`config.mk`:
```
export PLATFORM = ihp-sg13g2
export DESIGN_NAME = w_bus_arbiter
export DESIGN_NICKNAME = d
export VERILOG_FILES = /design/src/rtl/w_bus_arbiter.sv
export SDC_FILE = /design/constraint.sdc
export NUM_CORES = 1
export LEC_CHECK = 0
export BUFFER_PORTS_ARGS = -buffer_cell sg13g2_buf_2
export CAP_MARGIN = 20
export CORE_MARGIN = 25
export CORE_UTILIZATION = 45
export CTS_BUF_LIST = sg13g2_buf_2
export DETAILED_ROUTE_END_ITERATION = 12
export PLACE_DENSITY = 0.83
export SLEW_MARGIN = 20
export SYNTH_ARGS = -nofsm -noshare
export SYNTH_HDL_FRONTEND = slang
export SYNTH_SLANG_ARGS = --single-unit
export TNS_END_PERCENT = 30
```
`constraint.sdc`:
```
create_clock -name clk -period 1.3 [get_ports clk]
set_input_delay 0.13 -clock clk [delete_from_list [all_inputs] [get_ports clk]]
set_output_delay 0.13 -clock clk [all_outputs]
set_load 0.1 [all_outputs]
```
`src/rtl/w_bus_arbiter.sv`:
```
// Round-robin write arbiter: merges N_REQ requesters onto one registered
// downstream write channel, with an optional abort when the slave stalls.
module w_bus_arbiter #(
  parameter int N_REQ          = 4,
  parameter int ADDR_W         = 8,
  parameter int DATA_W         = 32,
  parameter int TIMEOUT_CYCLES = 1_000_000,
  localparam int IDX_W         = (N_REQ > 1) ? $clog2(N_REQ) : 1
) (
  input  logic                      clk,
  input  logic                      rstn,
  input  logic [N_REQ-1:0]          req_valid,
  output logic [N_REQ-1:0]          req_ready,
  input  logic [N_REQ*ADDR_W-1:0]   req_addr,
  input  logic [N_REQ*DATA_W-1:0]   req_data,
  output logic                      m_valid,
  input  logic                      m_ready,
  output logic [ADDR_W-1:0]         m_addr,
  output logic [DATA_W-1:0]         m_data,
  output logic                      busy,
  output logic                      err_timeout,
  output logic [IDX_W-1:0]          err_port,
  output logic [IDX_W-1:0]          grant_id,
  output logic                      dbg_state,
  output logic [IDX_W-1:0]          dbg_rr_ptr
);

  // Handshakes: a transfer happens on a cycle where valid && ready are both
  // high at the rising edge; ready never depends on a port's own data.
  localparam int CNT_W = (TIMEOUT_CYCLES > 1) ? $clog2(TIMEOUT_CYCLES) : 1;
  localparam logic [CNT_W-1:0] CNT_LAST = CNT_W'(TIMEOUT_CYCLES - 1);
  localparam logic [IDX_W:0]   N_REQ_L  = (IDX_W + 1)'(N_REQ);
  localparam logic [IDX_W-1:0] IDX_LAST = IDX_W'(N_REQ - 1);

  typedef enum logic {IDLE = 1'b0, ISSUE = 1'b1} state_t;

  state_t              state_q, state_d;
  logic                m_valid_q, m_valid_d;
  logic [ADDR_W-1:0]   m_addr_q, m_addr_d;
  logic [DATA_W-1:0]   m_data_q, m_data_d;
  logic [IDX_W-1:0]    grant_q, grant_d;
  logic [IDX_W-1:0]    rr_q, rr_d;
  logic [CNT_W-1:0]    cnt_q, cnt_d;
  logic                err_to_q, err_to_d;
  logic [IDX_W-1:0]    err_port_q, err_port_d;

  logic                win_found;
  logic [IDX_W-1:0]    win_idx;
  logic [IDX_W:0]      cand;
  logic [ADDR_W-1:0]   sel_addr;
  logic [DATA_W-1:0]   sel_data;

  // Search from rr_q upwards with an explicit modulo wrap, so that
  // non-power-of-two N_REQ never selects a nonexistent port.
  always_comb begin
    win_found = 1'b0;
    win_idx   = '0;
    cand      = '0;
    for (int i = 0; i < N_REQ; i++) begin
      cand = {1'b0, rr_q} + (IDX_W + 1)'(i);
      if (cand >= N_REQ_L) cand = cand - N_REQ_L;
      if (!win_found && req_valid[cand[IDX_W-1:0]]) begin
        win_found = 1'b1;
        win_idx   = cand[IDX_W-1:0];
      end
    end
  end

  always_comb begin
    sel_addr = '0;
    sel_data = '0;
    for (int i = 0; i < N_REQ; i++) begin
      if (win_idx == IDX_W'(i)) begin
        sel_addr = req_addr[i*ADDR_W +: ADDR_W];
        sel_data = req_data[i*DATA_W +: DATA_W];
      end
    end
  end

  always_comb begin
    state_d    = state_q;
    m_valid_d  = m_valid_q;
    m_addr_d   = m_addr_q;
    m_data_d   = m_data_q;
    grant_d    = grant_q;
    rr_d       = rr_q;
    cnt_d      = cnt_q;
    err_to_d   = err_to_q;
    err_port_d = err_port_q;
    req_ready  = '0;
    case (state_q)
      IDLE: begin
        if (win_found) begin
          req_ready = {{(N_REQ-1){1'b0}}, 1'b1} << win_idx;
          state_d   = ISSUE;
          m_valid_d = 1'b1;
          m_addr_d  = sel_addr;
          m_data_d  = sel_data;
          grant_d   = win_idx;
          rr_d      = (win_idx == IDX_LAST) ? '0 : win_idx + IDX_W'(1);
          cnt_d     = '0;
        end
      end
      ISSUE: begin
        // A handshake in the abort cycle takes precedence over the timeout.
        if (m_ready) begin
          m_valid_d = 1'b0;
          state_d   = IDLE;
        end else if (TIMEOUT_CYCLES != 0 && cnt_q == CNT_LAST) begin
          m_valid_d  = 1'b0;
          err_to_d   = 1'b1;
          err_port_d = grant_q;
          state_d    = IDLE;
        end else begin
          cnt_d = cnt_q + CNT_W'(1);
        end
      end
      default: state_d = IDLE;
    endcase
  end

  always_ff @(posedge clk or negedge rstn) begin
    if (!rstn) begin
      state_q    <= IDLE;
      m_valid_q  <= 1'b0;
      m_addr_q   <= '0;
      m_data_q   <= '0;
      grant_q    <= '0;
      rr_q       <= '0;
      cnt_q      <= '0;
      err_to_q   <= 1'b0;
      err_port_q <= '0;
    end else begin
      state_q    <= state_d;
      m_valid_q  <= m_valid_d;
      m_addr_q   <= m_addr_d;
      m_data_q   <= m_data_d;
      grant_q    <= grant_d;
      rr_q       <= rr_d;
      cnt_q      <= cnt_d;
      err_to_q   <= err_to_d;
      err_port_q <= err_port_d;
    end
  end

  assign m_valid     = m_valid_q;
  assign m_addr      = m_addr_q;
  assign m_data      = m_data_q;
  assign busy        = (state_q == ISSUE);
  assign err_timeout = err_to_q;
  assign err_port    = err_port_q;
  assign grant_id    = grant_q;
  assign dbg_state   = state_q;
  assign dbg_rr_ptr  = rr_q;

endmodule

```
## Yosys cells after proc, flatten, opt, wreduce, memory -nomap -nowiden

Cells that the tools add are included.

- Shift-type cells: 1
- Eq/ne operators: 8
- Bitwise operators: 2
- Order comparisons: 8
- Reduce and logical (&&, ||, !) cells: 11
- Muxes and demuxes: 43
- Add/subtract/negate cells: 9

Operator list:

| cell | number |
|---|---|
| $mux 32 | 4 |
| $mux 20 | 3 |
| $pmux 20 s2 | 1 |
| $mux 8 | 4 |
| $add 20x1->20 const B | 1 |
| $eq 20x20->1 const B | 1 |
| $mux 2 | 9 |
| $mux 1 | 14 |
| $lt 2x3->1 const B | 4 |
| $ge 3x3->1 const B | 3 |
| $bmux 1 s2 | 4 |
| $mux 4 | 2 |
| $sub 2x1->2 const B | 4 |
| $add 2x2->3 const B | 2 |
| $ne 2x2->1 const B | 3 |
| $reduce_and 3->1 | 2 |
| $eq 2x2->1 const B | 2 |
| $pmux 1 s2 | 2 |
| $reduce_and 2->1 | 2 |
| $shl 1x2->4 const A | 1 |
| $add 2x1->3 const B | 1 |
| $ge 2x3->1 const B | 1 |
| $logic_and 1x1->1 | 3 |
| $logic_not 1->1 | 3 |
| 5 further kinds | 6 |

- Input port bits: 167
- Bits in registers: 69
- Output and inout bits: 54
- Word-level logic and storage cells: 91

## Depth between registers and ports, before layout

Gate-level depths: netlist (run 1).

- Depth after elaboration: 19
- Gate-level depth with buffers: 8
- Gate-level depth less buffers: 5

## Least setup slack after synthesis (run 1)

Ideal clock, no wire load.

- Kind: register -> output
- Start point: reg rr_q[1], in the netlist dbg_rr_ptr[1]
- End point: out req_ready[2]
- Stages on the path, launching flop included: 7
- Buffers on the path: 3
- Slack: -0.775 ns
- Data required time: 1.170 ns
- Arrival: 1.945 ns
- Path through: dfrbpq_1 buf_8 or4_1 buf_2 buf_2 nand2_1 nor3_1

- Longest elaborated chain between the ends: 17
- Elaborated cells between the ends (all ways): 40
- Those cells by class: 7 x add/sub; 4 x order compare; 1 x shift; 22 x mux; 6 x reduce/logical

RTL lines:

| item | line | source |
|---|---|---|
| start, declared | 42 | `logic [IDX_W-1:0] rr_q, rr_d;` |
| start signal, assigned | 139 | `rr_q <= rr_d;` |
| branches (longest 15 deep; another with $add 2x1->3) | -- |  |
| $mux 4 * | 93 | `if (win_found) begin` |
| $mux 4 * | 91 | `case (state_q)` |
| end, declared | 13 | `output logic [N_REQ-1:0] req_ready,` |

Mark *: on every way between the ends. The select of a mux whose other input is x is not followed.

## Worst setup path after layout (run 1)

- Start point: reg rr_q[0], in the netlist dbg_rr_ptr[0]
- End point: out req_ready[1]

Same word-level chain as after synthesis.

==> impl_metrics.yaml, run 1 <==
timing:
  finalMaxSlewViolations: 0
  skew_ns: 0.01182
  drv_fanout: 1
  finalSetupViolations: 4
  setup_ws_ns: -0.1068
  period_needed_ns: 1.407
  tightest_slew_ns: 0.2801
  slew_headroom: 0.8883
  fin_crit_sh: 1.082
  hold_viol_final: 0
  clock.fmax_ghz: 0.7109
  grt_setup_unrepaired: "yes"
outcome:
  violations: "fanout limit, setup timing"
  outcome: "complete, but fails checks"
worst_setup_path:
  rr_worst_depth: 10
  rr_endpoint: "m_data[5]"
  endpoint: "req_ready[1]"
  worstPathArrival_ns: 1.28
  crit_type: "reg -> out"
  worstSetupStartpointType: "flop"
  crit_fanout: 5
  reg2reg_slack_ns: 0.01
  reg2reg_from: "dbg_rr_ptr[0]"
  endpoint_kind: "primary output"
  worstPathRequired_ns: 1.17
  startpoint: "dbg_rr_ptr[0]"
clock_network:
  clkLatencyLatePin_ns: 0.33
  cts_tree: "built"
  cts.path.max_buffers: 2
  clk_pin_slew_ns: 0.06
  cts_root_buffer: "buf_2"
  numCtsBuffers: 17
  cts.sinks: 69
  ctsHtreeMaxLevel: 4
finish:
  nets: 1063
  drive_above_1_share: 0.3691
  fin_cells: 905
  syn_to_final_growth_pct: 39.04
  antenna_cells: 0
route:
  routed_wl_um: 26210
  routedLengthmetal2_um: 12900
  viasPerCell: 5.929
  first_pass_iters: 4
  wire_per_inst_um: 28.96
  vias: 5366
  metal3WireLength_um: 12060
  first_iter_violations: 303
  metal4_length_um: 1221
  ant_nets: 0
  drcViolationCount: 0
logic_synthesis:
  synthCells: 588
  yosysTopAreaCellShare: 0.3971
  synth.area.top_cells: "dfrbpq_1 40%, nand3_1 10%, o21ai_1 9.6%, a21oi_1 9.4%, or3_1 6.9%"
  netlist_area_um2: 8513
  syn_avg_cell_area_um2: 14.48
  synth_cell_types: 32
  syn_nets: 755
  yosys.area.top_type: "dfrbpq_1"
  synth-seq-area-share: 0.3971
  synth-seq-cells: 69
  yosysWarningCount: 1
die:
  die-height_um: 187.5
  ioPinCount: 221
  die_x_um: 187.5
  n_tap_cell: 0
  die_area_um2: 35170
  rows: 36
  initial_utilization: 0.4573
  core_um2: 18620
pwr:
  powerDensity_nw_per_um2: 1007
  p_leak_nw: 510.1
  vdd_drop_max_mv: 10.90
global_routing:
  grt_pass1_wl_um: 38620
  grt_pass1_vias: 5492
  track_usage: 0.09597
  grt_antenna_before_repair: 0
  grt_max_degree: 17
  overflow: 0
place:
  dp_cells: 857
  port_buffers: 220
  dp_hpwl_um: 21370
  place_ws_ns: 0.01039
  gp_congestion: 0.6395
job:
  max_cap_violations: 0
min_path:
  min_path_type: "in -> reg"
[power by group]
| part | switching, mW | internal, mW | total [mW] |
|---|---|---|---|
| Clock | 0.519 | 0.280 | 0.799 |
| Combinational | 4.55 | 2.48 | 7.03 |
| Sequential | 0.258 | 3.84 | 4.10 |
[per-stage QoR]
| step | setup TNS [ns] | cell area [um2] | util | power, mW | hold WS (ns) |
|---|---|---|---|---|---|
| floorplan | -0.3699 | 8575 | - | 8.938 | 0.2270 |
| global placement | 0 | 11110 | 0.5968 | 10.63 | 0.2859 |
| detailed placement | 0 | 11110 | 0.5968 | 10.70 | 0.2884 |
| CTS | -0.4114 | 11420 | 0.6134 | 11.55 | 0.02671 |
| global route | -1.685 | 11840 | 0.6359 | 12.50 | 0.04659 |
| finish | -0.3667 | 11840 | 0.6359 | 11.92 | 0.08773 |
[registers in the layout, indices dropped and copies added (netlist names)]
name / flops
m_data: 32
cnt_q: 20
m_addr: 8
dbg_rr_ptr: 2
err_port: 2
grant_id: 2
busy: 1
err_timeout: 1
m_valid: 1
[worst min-delay path by stage]
stage	start	to	slack (ns)	depth (start not counted)
3_5_place_dp	m_valid	m_valid	0.29	2
4_1_cts	rstn	m_addr[5]	0.03	1
2_1_floorplan	rstn	cnt_q[0]	0.23	0
6_report	req_data[119]	m_data[23]	0.09	4
3_3_place_gp	m_valid	m_valid	0.29	2
5_1_grt	req_data[35]	m_data[3]	0.05	4
[final cells by class]
type	count	area, um2
flip-flops and latches	69	3386
inverters	7	38.10
clock buffers	17	154.2
repair buffers	352	3732
fillers	983	6779
clock inverters	11	59.88
multi-input cells	449	4467
[metal layers]
metal | track usage | part of all wire
Metal4 | 0.007582 | 0.047
Metal3 | 0.1568 | 0.46
Metal5 | 0 | 0.00092
Metal2 | 0.2277 | 0.49
[cell families after synthesis]
kind of cell	after synthesis	share of synthesized area
simple gates	252	0.2924
mux	5	0.01066
xor+xnor	9	0.01535
buf+inv	70	0.08738
compound gates	183	0.1971
flops	69	0.3971
[critical path: stages, from the launching register on]
cell,delay [ns]
dfrbpq_2,0.22
nand2b_1,0.09
and4_1,0.18
buf_8,0.10
nor2_2,0.06
nor2_2,0.06
and2_2,0.14
buf_16,0.10
[what timing repair did]
action	in CTS	in global routing
cloned	0	0
pin swaps	7	16
endpoints found under the hold margin	0	3
endpoints found under the setup margin	4	46
gates resized for setup	7	51
hold buffers	0	1
setup buffers	9	11
[synth_stat cells]
master and number:
mux2_1 5, a21o_1 1, nand4_1 4, buf_2 23
nor2_2 1, a21oi_2 1, a22oi_1 2, dfrbpq_1 69
or3_1 46, o21ai_1 90, a221oi_1 1, buf_1 24
nor2_1 22, buf_8 10, nor2b_1 3, xnor2_1 3
or4_1 1, nand2b_2 1, and4_1 3, and3_1 1
a21oi_1 88, nand2_1 10, inv_1 7, nand3_1 94
nor3_1 4, nor4_2 4, or2_1 6, nand2b_1 6
and2_1 44, xor2_1 6, buf_4 6, nor4_1 2
[layout by cell type, fill, tap and decap left out, types with 2 or more instances in the layout]
master / Yosys / final
mux2_1: 5 / 5
or2_1: 6 / 5
xnor2_1: 3 / 3
buf_16: 0 / 9
buf_4: 6 / 23
buf_2: 23 / 263
nand3_1: 94 / 94
and2_1: 44 / 43
nand2_1: 10 / 8
buf_1: 24 / 60
dfrbpq_1: 69 / 66
dfrbpq_2: 0 / 3
a21oi_2: 1 / 4
nor2_1: 22 / 19
o21ai_1: 90 / 90
inv_1: 7 / 18
and4_1: 3 / 3
buf_8: 10 / 13
nand2_2: 0 / 2
xor2_1: 6 / 6
nor4_2: 4 / 6
a21oi_1: 88 / 85
nor3_2: 0 / 2
a22oi_1: 2 / 2
nand2b_1: 6 / 6
nor2b_1: 3 / 2
nor2_2: 1 / 4
or3_1: 46 / 46
nand4_1: 4 / 4
nor3_1: 4 / 2
(Power assumes the default switching activity.)
==> run 2, diff against run 1 <==
--- a/config.mk
+++ b/config.mk
@@ -11,6 +11,7 @@
 export CORE_UTILIZATION = 45
 export CTS_BUF_LIST = sg13g2_buf_2
 export DETAILED_ROUTE_END_ITERATION = 12
+export MAX_ROUTING_LAYER = Metal4
 export PLACE_DENSITY = 0.83
 export SLEW_MARGIN = 20
 export SYNTH_ARGS = -nofsm -noshare
==> impl_metrics.yaml, run 2 (synthesis results as in run 1) <==
clock_network:
  cts_root_buffer: "buf_2"
  cts.sinks: 69
  numCtsBuffers: 17
  cts_tree: "built"
  cts.path.max_buffers: 2
  ctsHtreeMaxLevel: 4
  clkLatencyLatePin_ns: 0.33
  clk_pin_slew_ns: 0.07
worst_setup_path:
  worst_path_largest_cell_delay_ns: 0.22
  rr_worst_depth: 10
  rr_endpoint: "m_addr[5]"
  cp_num_buf_inv: 2
  reg2reg_slack_ns: -0.01
  worstSetupStartpointType: "flop"
  endpoint_kind: "primary output"
  crit_fanout: 5
  reg2reg_from: "dbg_rr_ptr[0]"
  cp_common_cell: "nor2_2"
  cp_top_family: "simple AND/OR/NAND/NOR gates"
  startpoint: "dbg_rr_ptr[0]"
  worstPathRequired_ns: 1.17
  worstPathArrival_ns: 1.28
  cp_slowest_cell: "dfrbpq_2"
  crit_type: "reg -> out"
  crit_chain: "nand2b_1 > and4_1 > buf_8 > nor2_2 > nor2_2 > and2_2 > buf_16"
finish:
  drive_above_1_share: 0.3613
  syn_to_final_growth_pct: 38.66
  antenna_cells: 0
  final_cell_mix: "260 x buf_2, 94 x nand3_1, 90 x o21ai_1"
  largest_reg_flops: 32
  nets: 1063
  final_common_cell: "buf_2"
global_routing:
  overflow: 0
  grt_pass1_vias: 5504
  track_usage: 0.1333
  grt_pass1_wl_um: 38720
  grt_antenna_before_repair: 0
  grt_max_degree: 17
pwr:
  power.internal_mw: 6.570
  p_seq_frac: 0.345
  p_sw_frac: 0.4471
  power_frac_comb: 0.588
  p_leak_nw: 510.3
  pwr-share-clk: 0.067
  powerDensity_nw_per_um2: 1007
  p_sw_mw: 5.313
  vdd_drop_max_mv: 10.96
  power.total_mw: 11.88
route:
  first_pass_iters: 5
  viasPerCell: 5.918
  drcViolationCount: 0
  vias: 5356
  routed_wl_um: 26150
  wire_per_inst_um: 28.90
  ant_nets: 0
  first_iter_violations: 316
timing:
  finalSetupViolations: 5
  setup_ws_ns: -0.1101
  tns_ns: -0.4013
  period_needed_ns: 1.410
  fin_crit_sh: 1.085
  skew_ns: 0.01342
  grt_setup_unrepaired: "yes"
  hold_viol_final: 0
  slew_headroom: 0.8971
  finalMaxSlewViolations: 0
  tightest_slew_ns: 0.2581
  clock.fmax_ghz: 0.7091
  drv_fanout: 1
min_path:
  min_to: "m_addr[4]"
  min_path_type: "in -> reg"
  whs_path_depth: 4
  min_from: "req_addr[28]"
job:
  max_cap_violations: 0
outcome:
  outcome: "complete, but fails checks"
  violations: "fanout limit, setup timing"
die:
  die_area_um2: 35170
  rows: 36
  ioPinCount: 221
  n_tap_cell: 0
  die-height_um: 187.5
  initial_utilization: 0.4573
  die_x_um: 187.5
  core_um2: 18620
place:
  port_buffers: 220
  gp_congestion: 0.8059
  dp_hpwl_um: 21370
run 2: metrics by stage:
| step | instances | hold slack [ns] | util | area, um2 | worst slack, ns |
|---|---|---|---|---|---|
| after floorplan | 588 | 0.2270 | - | 8575 | -0.1411 |
| after global placement | 857 | 0.2859 | 0.5968 | 11110 | 0.03154 |
| after detailed placement | 857 | 0.2884 | 0.5968 | 11110 | 0.01039 |
| after CTS | 894 | 0.02671 | 0.6134 | 11420 | -0.1056 |
| after global routing | 905 | 0.04669 | 0.6341 | 11800 | -0.2112 |
| final | 905 | 0.08727 | 0.6341 | 11800 | -0.1101 |
run 2: what timing repair did:
item                                   CTS  global route
endpoints found under the hold margin    0             3
resized for setup                        7            41
setup buffers                            9            11
hold buffers                             0             1
gates cloned                             0             0
pin swaps                                7            15
setup endpoints to repair                4            48
run 2: worst max path at each step:
stage                    to  slack, ns  cells after the start
2_1_floorplan  req_ready[2]      -0.14                      6
3_3_place_gp      m_data[0]       0.03                      8
3_5_place_dp      m_data[2]       0.01                      8
4_1_cts        req_ready[1]      -0.11                      6
5_1_grt        req_ready[1]      -0.21                      7
6_report       req_ready[1]      -0.11                      7
run 2: per-layer routing:
| metal | vias up | track usage | routed length [um] |
|---|---|---|---|
| Metal5 | - | - | 0 |
| Metal4 | 0 | 0.007582 | 1280 |
| Metal3 | 191 | 0.1563 | 11990 |
| Metal2 | 2403 | 0.2293 | 12880 |
| Metal1 | 2762 | - | - |
run 2: power groups by stage:
stage                     clock network, mW  registers, mW  logic [mW]
after CTS                             0.812           4.11        6.63
final                                 0.802           4.10        6.98
after detailed placement                  0           4.15        6.55
after global placement                    0           4.15        6.48
after global routing                  0.903           4.15        7.40
after floorplan                           0           6.28        2.66
run 2: area by class of cell:
| class | instances | area (um2) |
|---|---|---|
| Clock buffer | 17 | 154.2 |
| Clock inverter | 11 | 59.88 |
| Fill cell | 989 | 6811 |
| Timing Repair Buffer | 352 | 3705 |
| Sequential cell | 69 | 3386 |
| Inverter | 7 | 38.10 |
| Multi-Input combinational cell | 449 | 4462 |
run 2: worst reg2reg max path: cells and delay by family, from the launching register on:
family / cells / stage delay (ns)
AOI/OAI and AO/OA: 2 / 0.16
buffers and inverters: 5 / 0.58
and+or+nand+nor: 3 / 0.25
DFF: 1 / 0.22
==> run 3, diff against run 2 <==
--- a/config.mk
+++ b/config.mk
@@ -5,6 +5,7 @@
 export SDC_FILE = /design/constraint.sdc
 export NUM_CORES = 1
 export LEC_CHECK = 0
+export ABC_AREA = 1
 export BUFFER_PORTS_ARGS = -buffer_cell sg13g2_buf_2
 export CAP_MARGIN = 20
 export CORE_MARGIN = 25
@@ -12,7 +13,7 @@
 export CTS_BUF_LIST = sg13g2_buf_2
 export DETAILED_ROUTE_END_ITERATION = 12
 export MAX_ROUTING_LAYER = Metal4
-export PLACE_DENSITY = 0.83
+export PLACE_DENSITY = 0.82
 export SLEW_MARGIN = 20
 export SYNTH_ARGS = -nofsm -noshare
 export SYNTH_HDL_FRONTEND = slang
==> impl_metrics.yaml, run 3 <==
clock_network:
  ctsHtreeMaxLevel: 4
  cts.sinks: 69
  cts_root_buffer: "buf_2"
  clk_pin_slew_ns: 0.06
  cts.path.max_buffers: 2
  cts_tree: "built"
  cts-hold-fix-buffers: 0
  numCtsBuffers: 17
  clkLatencyLatePin_ns: 0.33
job:
  max_cap_violations: 0
timing:
  grt_setup_unrepaired: "yes"
  clock.fmax_ghz: 0.5529
  slew_headroom: 0.9061
  hold_viol_final: 0
  finalMaxSlewViolations: 0
  tightest_slew_ns: 0.2354
  drv_fanout: 1
  skew_ns: 0.01477
  period_needed_ns: 1.809
  tns_ns: -19.49
  fin_crit_sh: 1.391
  finalSetupViolations: 68
  setup_ws_ns: -0.5085
finish:
  final_cell_mix: "271 x buf_2, 130 x nand3_1, 74 x buf_1"
  n_fill_cell: 949
  syn_to_final_growth_pct: 44.40
  final_common_cell: "buf_2"
  fin_cells: 1004
  drive_above_1_share: 0.4562
  multi_input_area_um2: 4759
  largest_reg_flops: 32
  antenna_cells: 0
  final_cell_area_um2: 12560
  nets: 1158
  regArea_um2: 3384
min_path:
  min_path_type: "in -> async"
route:
  metal4_length_um: 774
  drcViolationCount: 0
  metal3WireLength_um: 11450
  first_pass_iters: 4
  routedLengthmetal2_um: 14020
  viasPerCell: 5.431
  vias: 5453
  first_iter_violations: 321
  ant_nets: 0
  wire_per_inst_um: 26.14
  routed_wl_um: 26250
logic_synthesis:
  ys_top_cells_by_count: "130 x nand3_1, 69 x dfrbpq_1, 69 x nor2b_1"
  muxShareOfSynthArea: 0.002086
  synth.area.top_cells: "dfrbpq_1 39%, nand3_1 14%, nor2b_1 7.2%, nor2_1 5.7%, nand2_1 5.2%"
  synthCells: 643
  synth_compound_area_frac: 0.05485
  ys.flop_type: "dfrbpq_1"
  synth-seq-cells: 69
  synth_comb_area_leader: "simple AND/OR/NAND/NOR gates"
  yosysWarningCount: 1
  syn_avg_cell_area_um2: 13.53
  yosys.area.top_type: "dfrbpq_1"
  synth_xor_area_frac: 0.003337
  syn_nets: 810
  post-synth-top-count-cell: "nand3_1"
  yosysTopAreaCellShare: 0.3885
  synth_cell_types: 31
  synth-seq-area-share: 0.3885
  synth_simple_gate_area_frac: 0.4699
  netlist_area_um2: 8700
global_routing:
  track_usage: 0.1314
  grt_max_degree: 17
  grt_pass1_wl_um: 38630
  grt_pass1_vias: 5654
  overflow: 0
  grt_antenna_before_repair: 0
place:
  port_buffers: 220
  dp_cells: 950
  gp_congestion: 0.7669
  place_ws_ns: -0.2285
  place_area_um2: 11650
  dp_hpwl_um: 21450
worst_setup_path:
  worstPathRequired_ns: 1.17
  reg2reg_from: "dbg_rr_ptr[0]"
  worstPathArrival_ns: 1.68
  reg2reg_slack_ns: -0.42
  crit_type: "reg -> out"
  rr_endpoint: "m_data[7]"
  worstSetupStartpointType: "flop"
  endpoint_kind: "primary output"
  rr_worst_depth: 18
  crit_fanout: 5
outcome:
  violations: "fanout limit, setup timing"
  outcome: "complete, but fails checks"
die:
  die_x_um: 189.0
  rows: 36
  n_tap_cell: 0
  die_area_um2: 35740
  ioPinCount: 221
  die-height_um: 189.0
  initial_utilization: 0.4625
  core_um2: 18810
-- run 3: cell types whose count changed in the layout (fill, tap and decap cells not counted), moves of 40 or more --
cell,change
a21oi_1,-66
and2_1,-42
nand2_2,+47
nor2_1,+40
nor2_2,+41
nor2b_1,+62
o21ai_1,-79
or3_1,-46
-- run 3: what timing repair did --
item / in CTS / in global routing
resized for setup: 56 / 29
setup endpoints to repair: 69 / 70
pin swaps: 16 / 9
gates cloned: 0 / 0
setup buffers: 18 / 5
-- run 3: layout make-up --
class / instances / area share
multi-input combinational: 502 / 0.3788
clock inverter: 11 / 0.004766
inverter: 31 / 0.01589
sequential: 69 / 0.2694
clock buffer: 21 / 0.01516
timing repair buffer: 370 / 0.3160
-- run 3: how the worst max path moves through the flow --
stage | start | end | slack, ns | depth (start not counted)
after detailed placement | dbg_rr_ptr[0] | m_data[14] | -0.23 | 17
final | dbg_rr_ptr[0] | req_ready[3] | -0.51 | 13
after floorplan | dbg_rr_ptr[0] | req_ready[0] | -0.43 | 15
after global routing | dbg_rr_ptr[0] | req_ready[2] | -0.66 | 13
after CTS | dbg_rr_ptr[0] | req_ready[2] | -0.46 | 15
after global placement | dbg_rr_ptr[0] | m_data[14] | -0.19 | 18
-- run 3: per-layer routing --
metal / track usage / part of all wire / vias to the layer above
Metal5: - / 0 / -
Metal1: - / - / 2859
Metal3: 0.1528 / 0.44 / 138
Metal4: 0.002103 / 0.029 / 0
Metal2: 0.2331 / 0.53 / 2456
-- run 3: stage by stage --
stage               hold slack, ns    util
floorplan                   0.2270       -
global placement            0.2721  0.6193
detailed placement          0.2842  0.6193
CTS                        0.03490  0.6575
global route              0.007879  0.6678
finish                     0.04761  0.6678
-- run 3: logic make-up after synthesis --
logic type                Yosys count
and+or+nand+nor                   454
buffers and inverters              72
DFF                                69
AOI/OAI and AO/OA                  45
xor gates and xnor gates            2
muxes                               1
-- run 3: worst max-delay path, cell delays in order (launching register included) --
cell	delay (ns)
dfrbpq_2	0.22
buf_2	0.09
xnor2_1	0.11
buf_1	0.12
nand2_1	0.09
nand2_1	0.07
nand2_2	0.07
nand2_1	0.06
nor2b_2	0.04
nor2b_2	0.11
nand2_2	0.10
buf_8	0.09
nor2_2	0.09
buf_16	0.11
Power of run 3 is left out: the tool's default activity adds up to more than one toggle a clock period on the data nets, which glitch-free logic cannot reach.
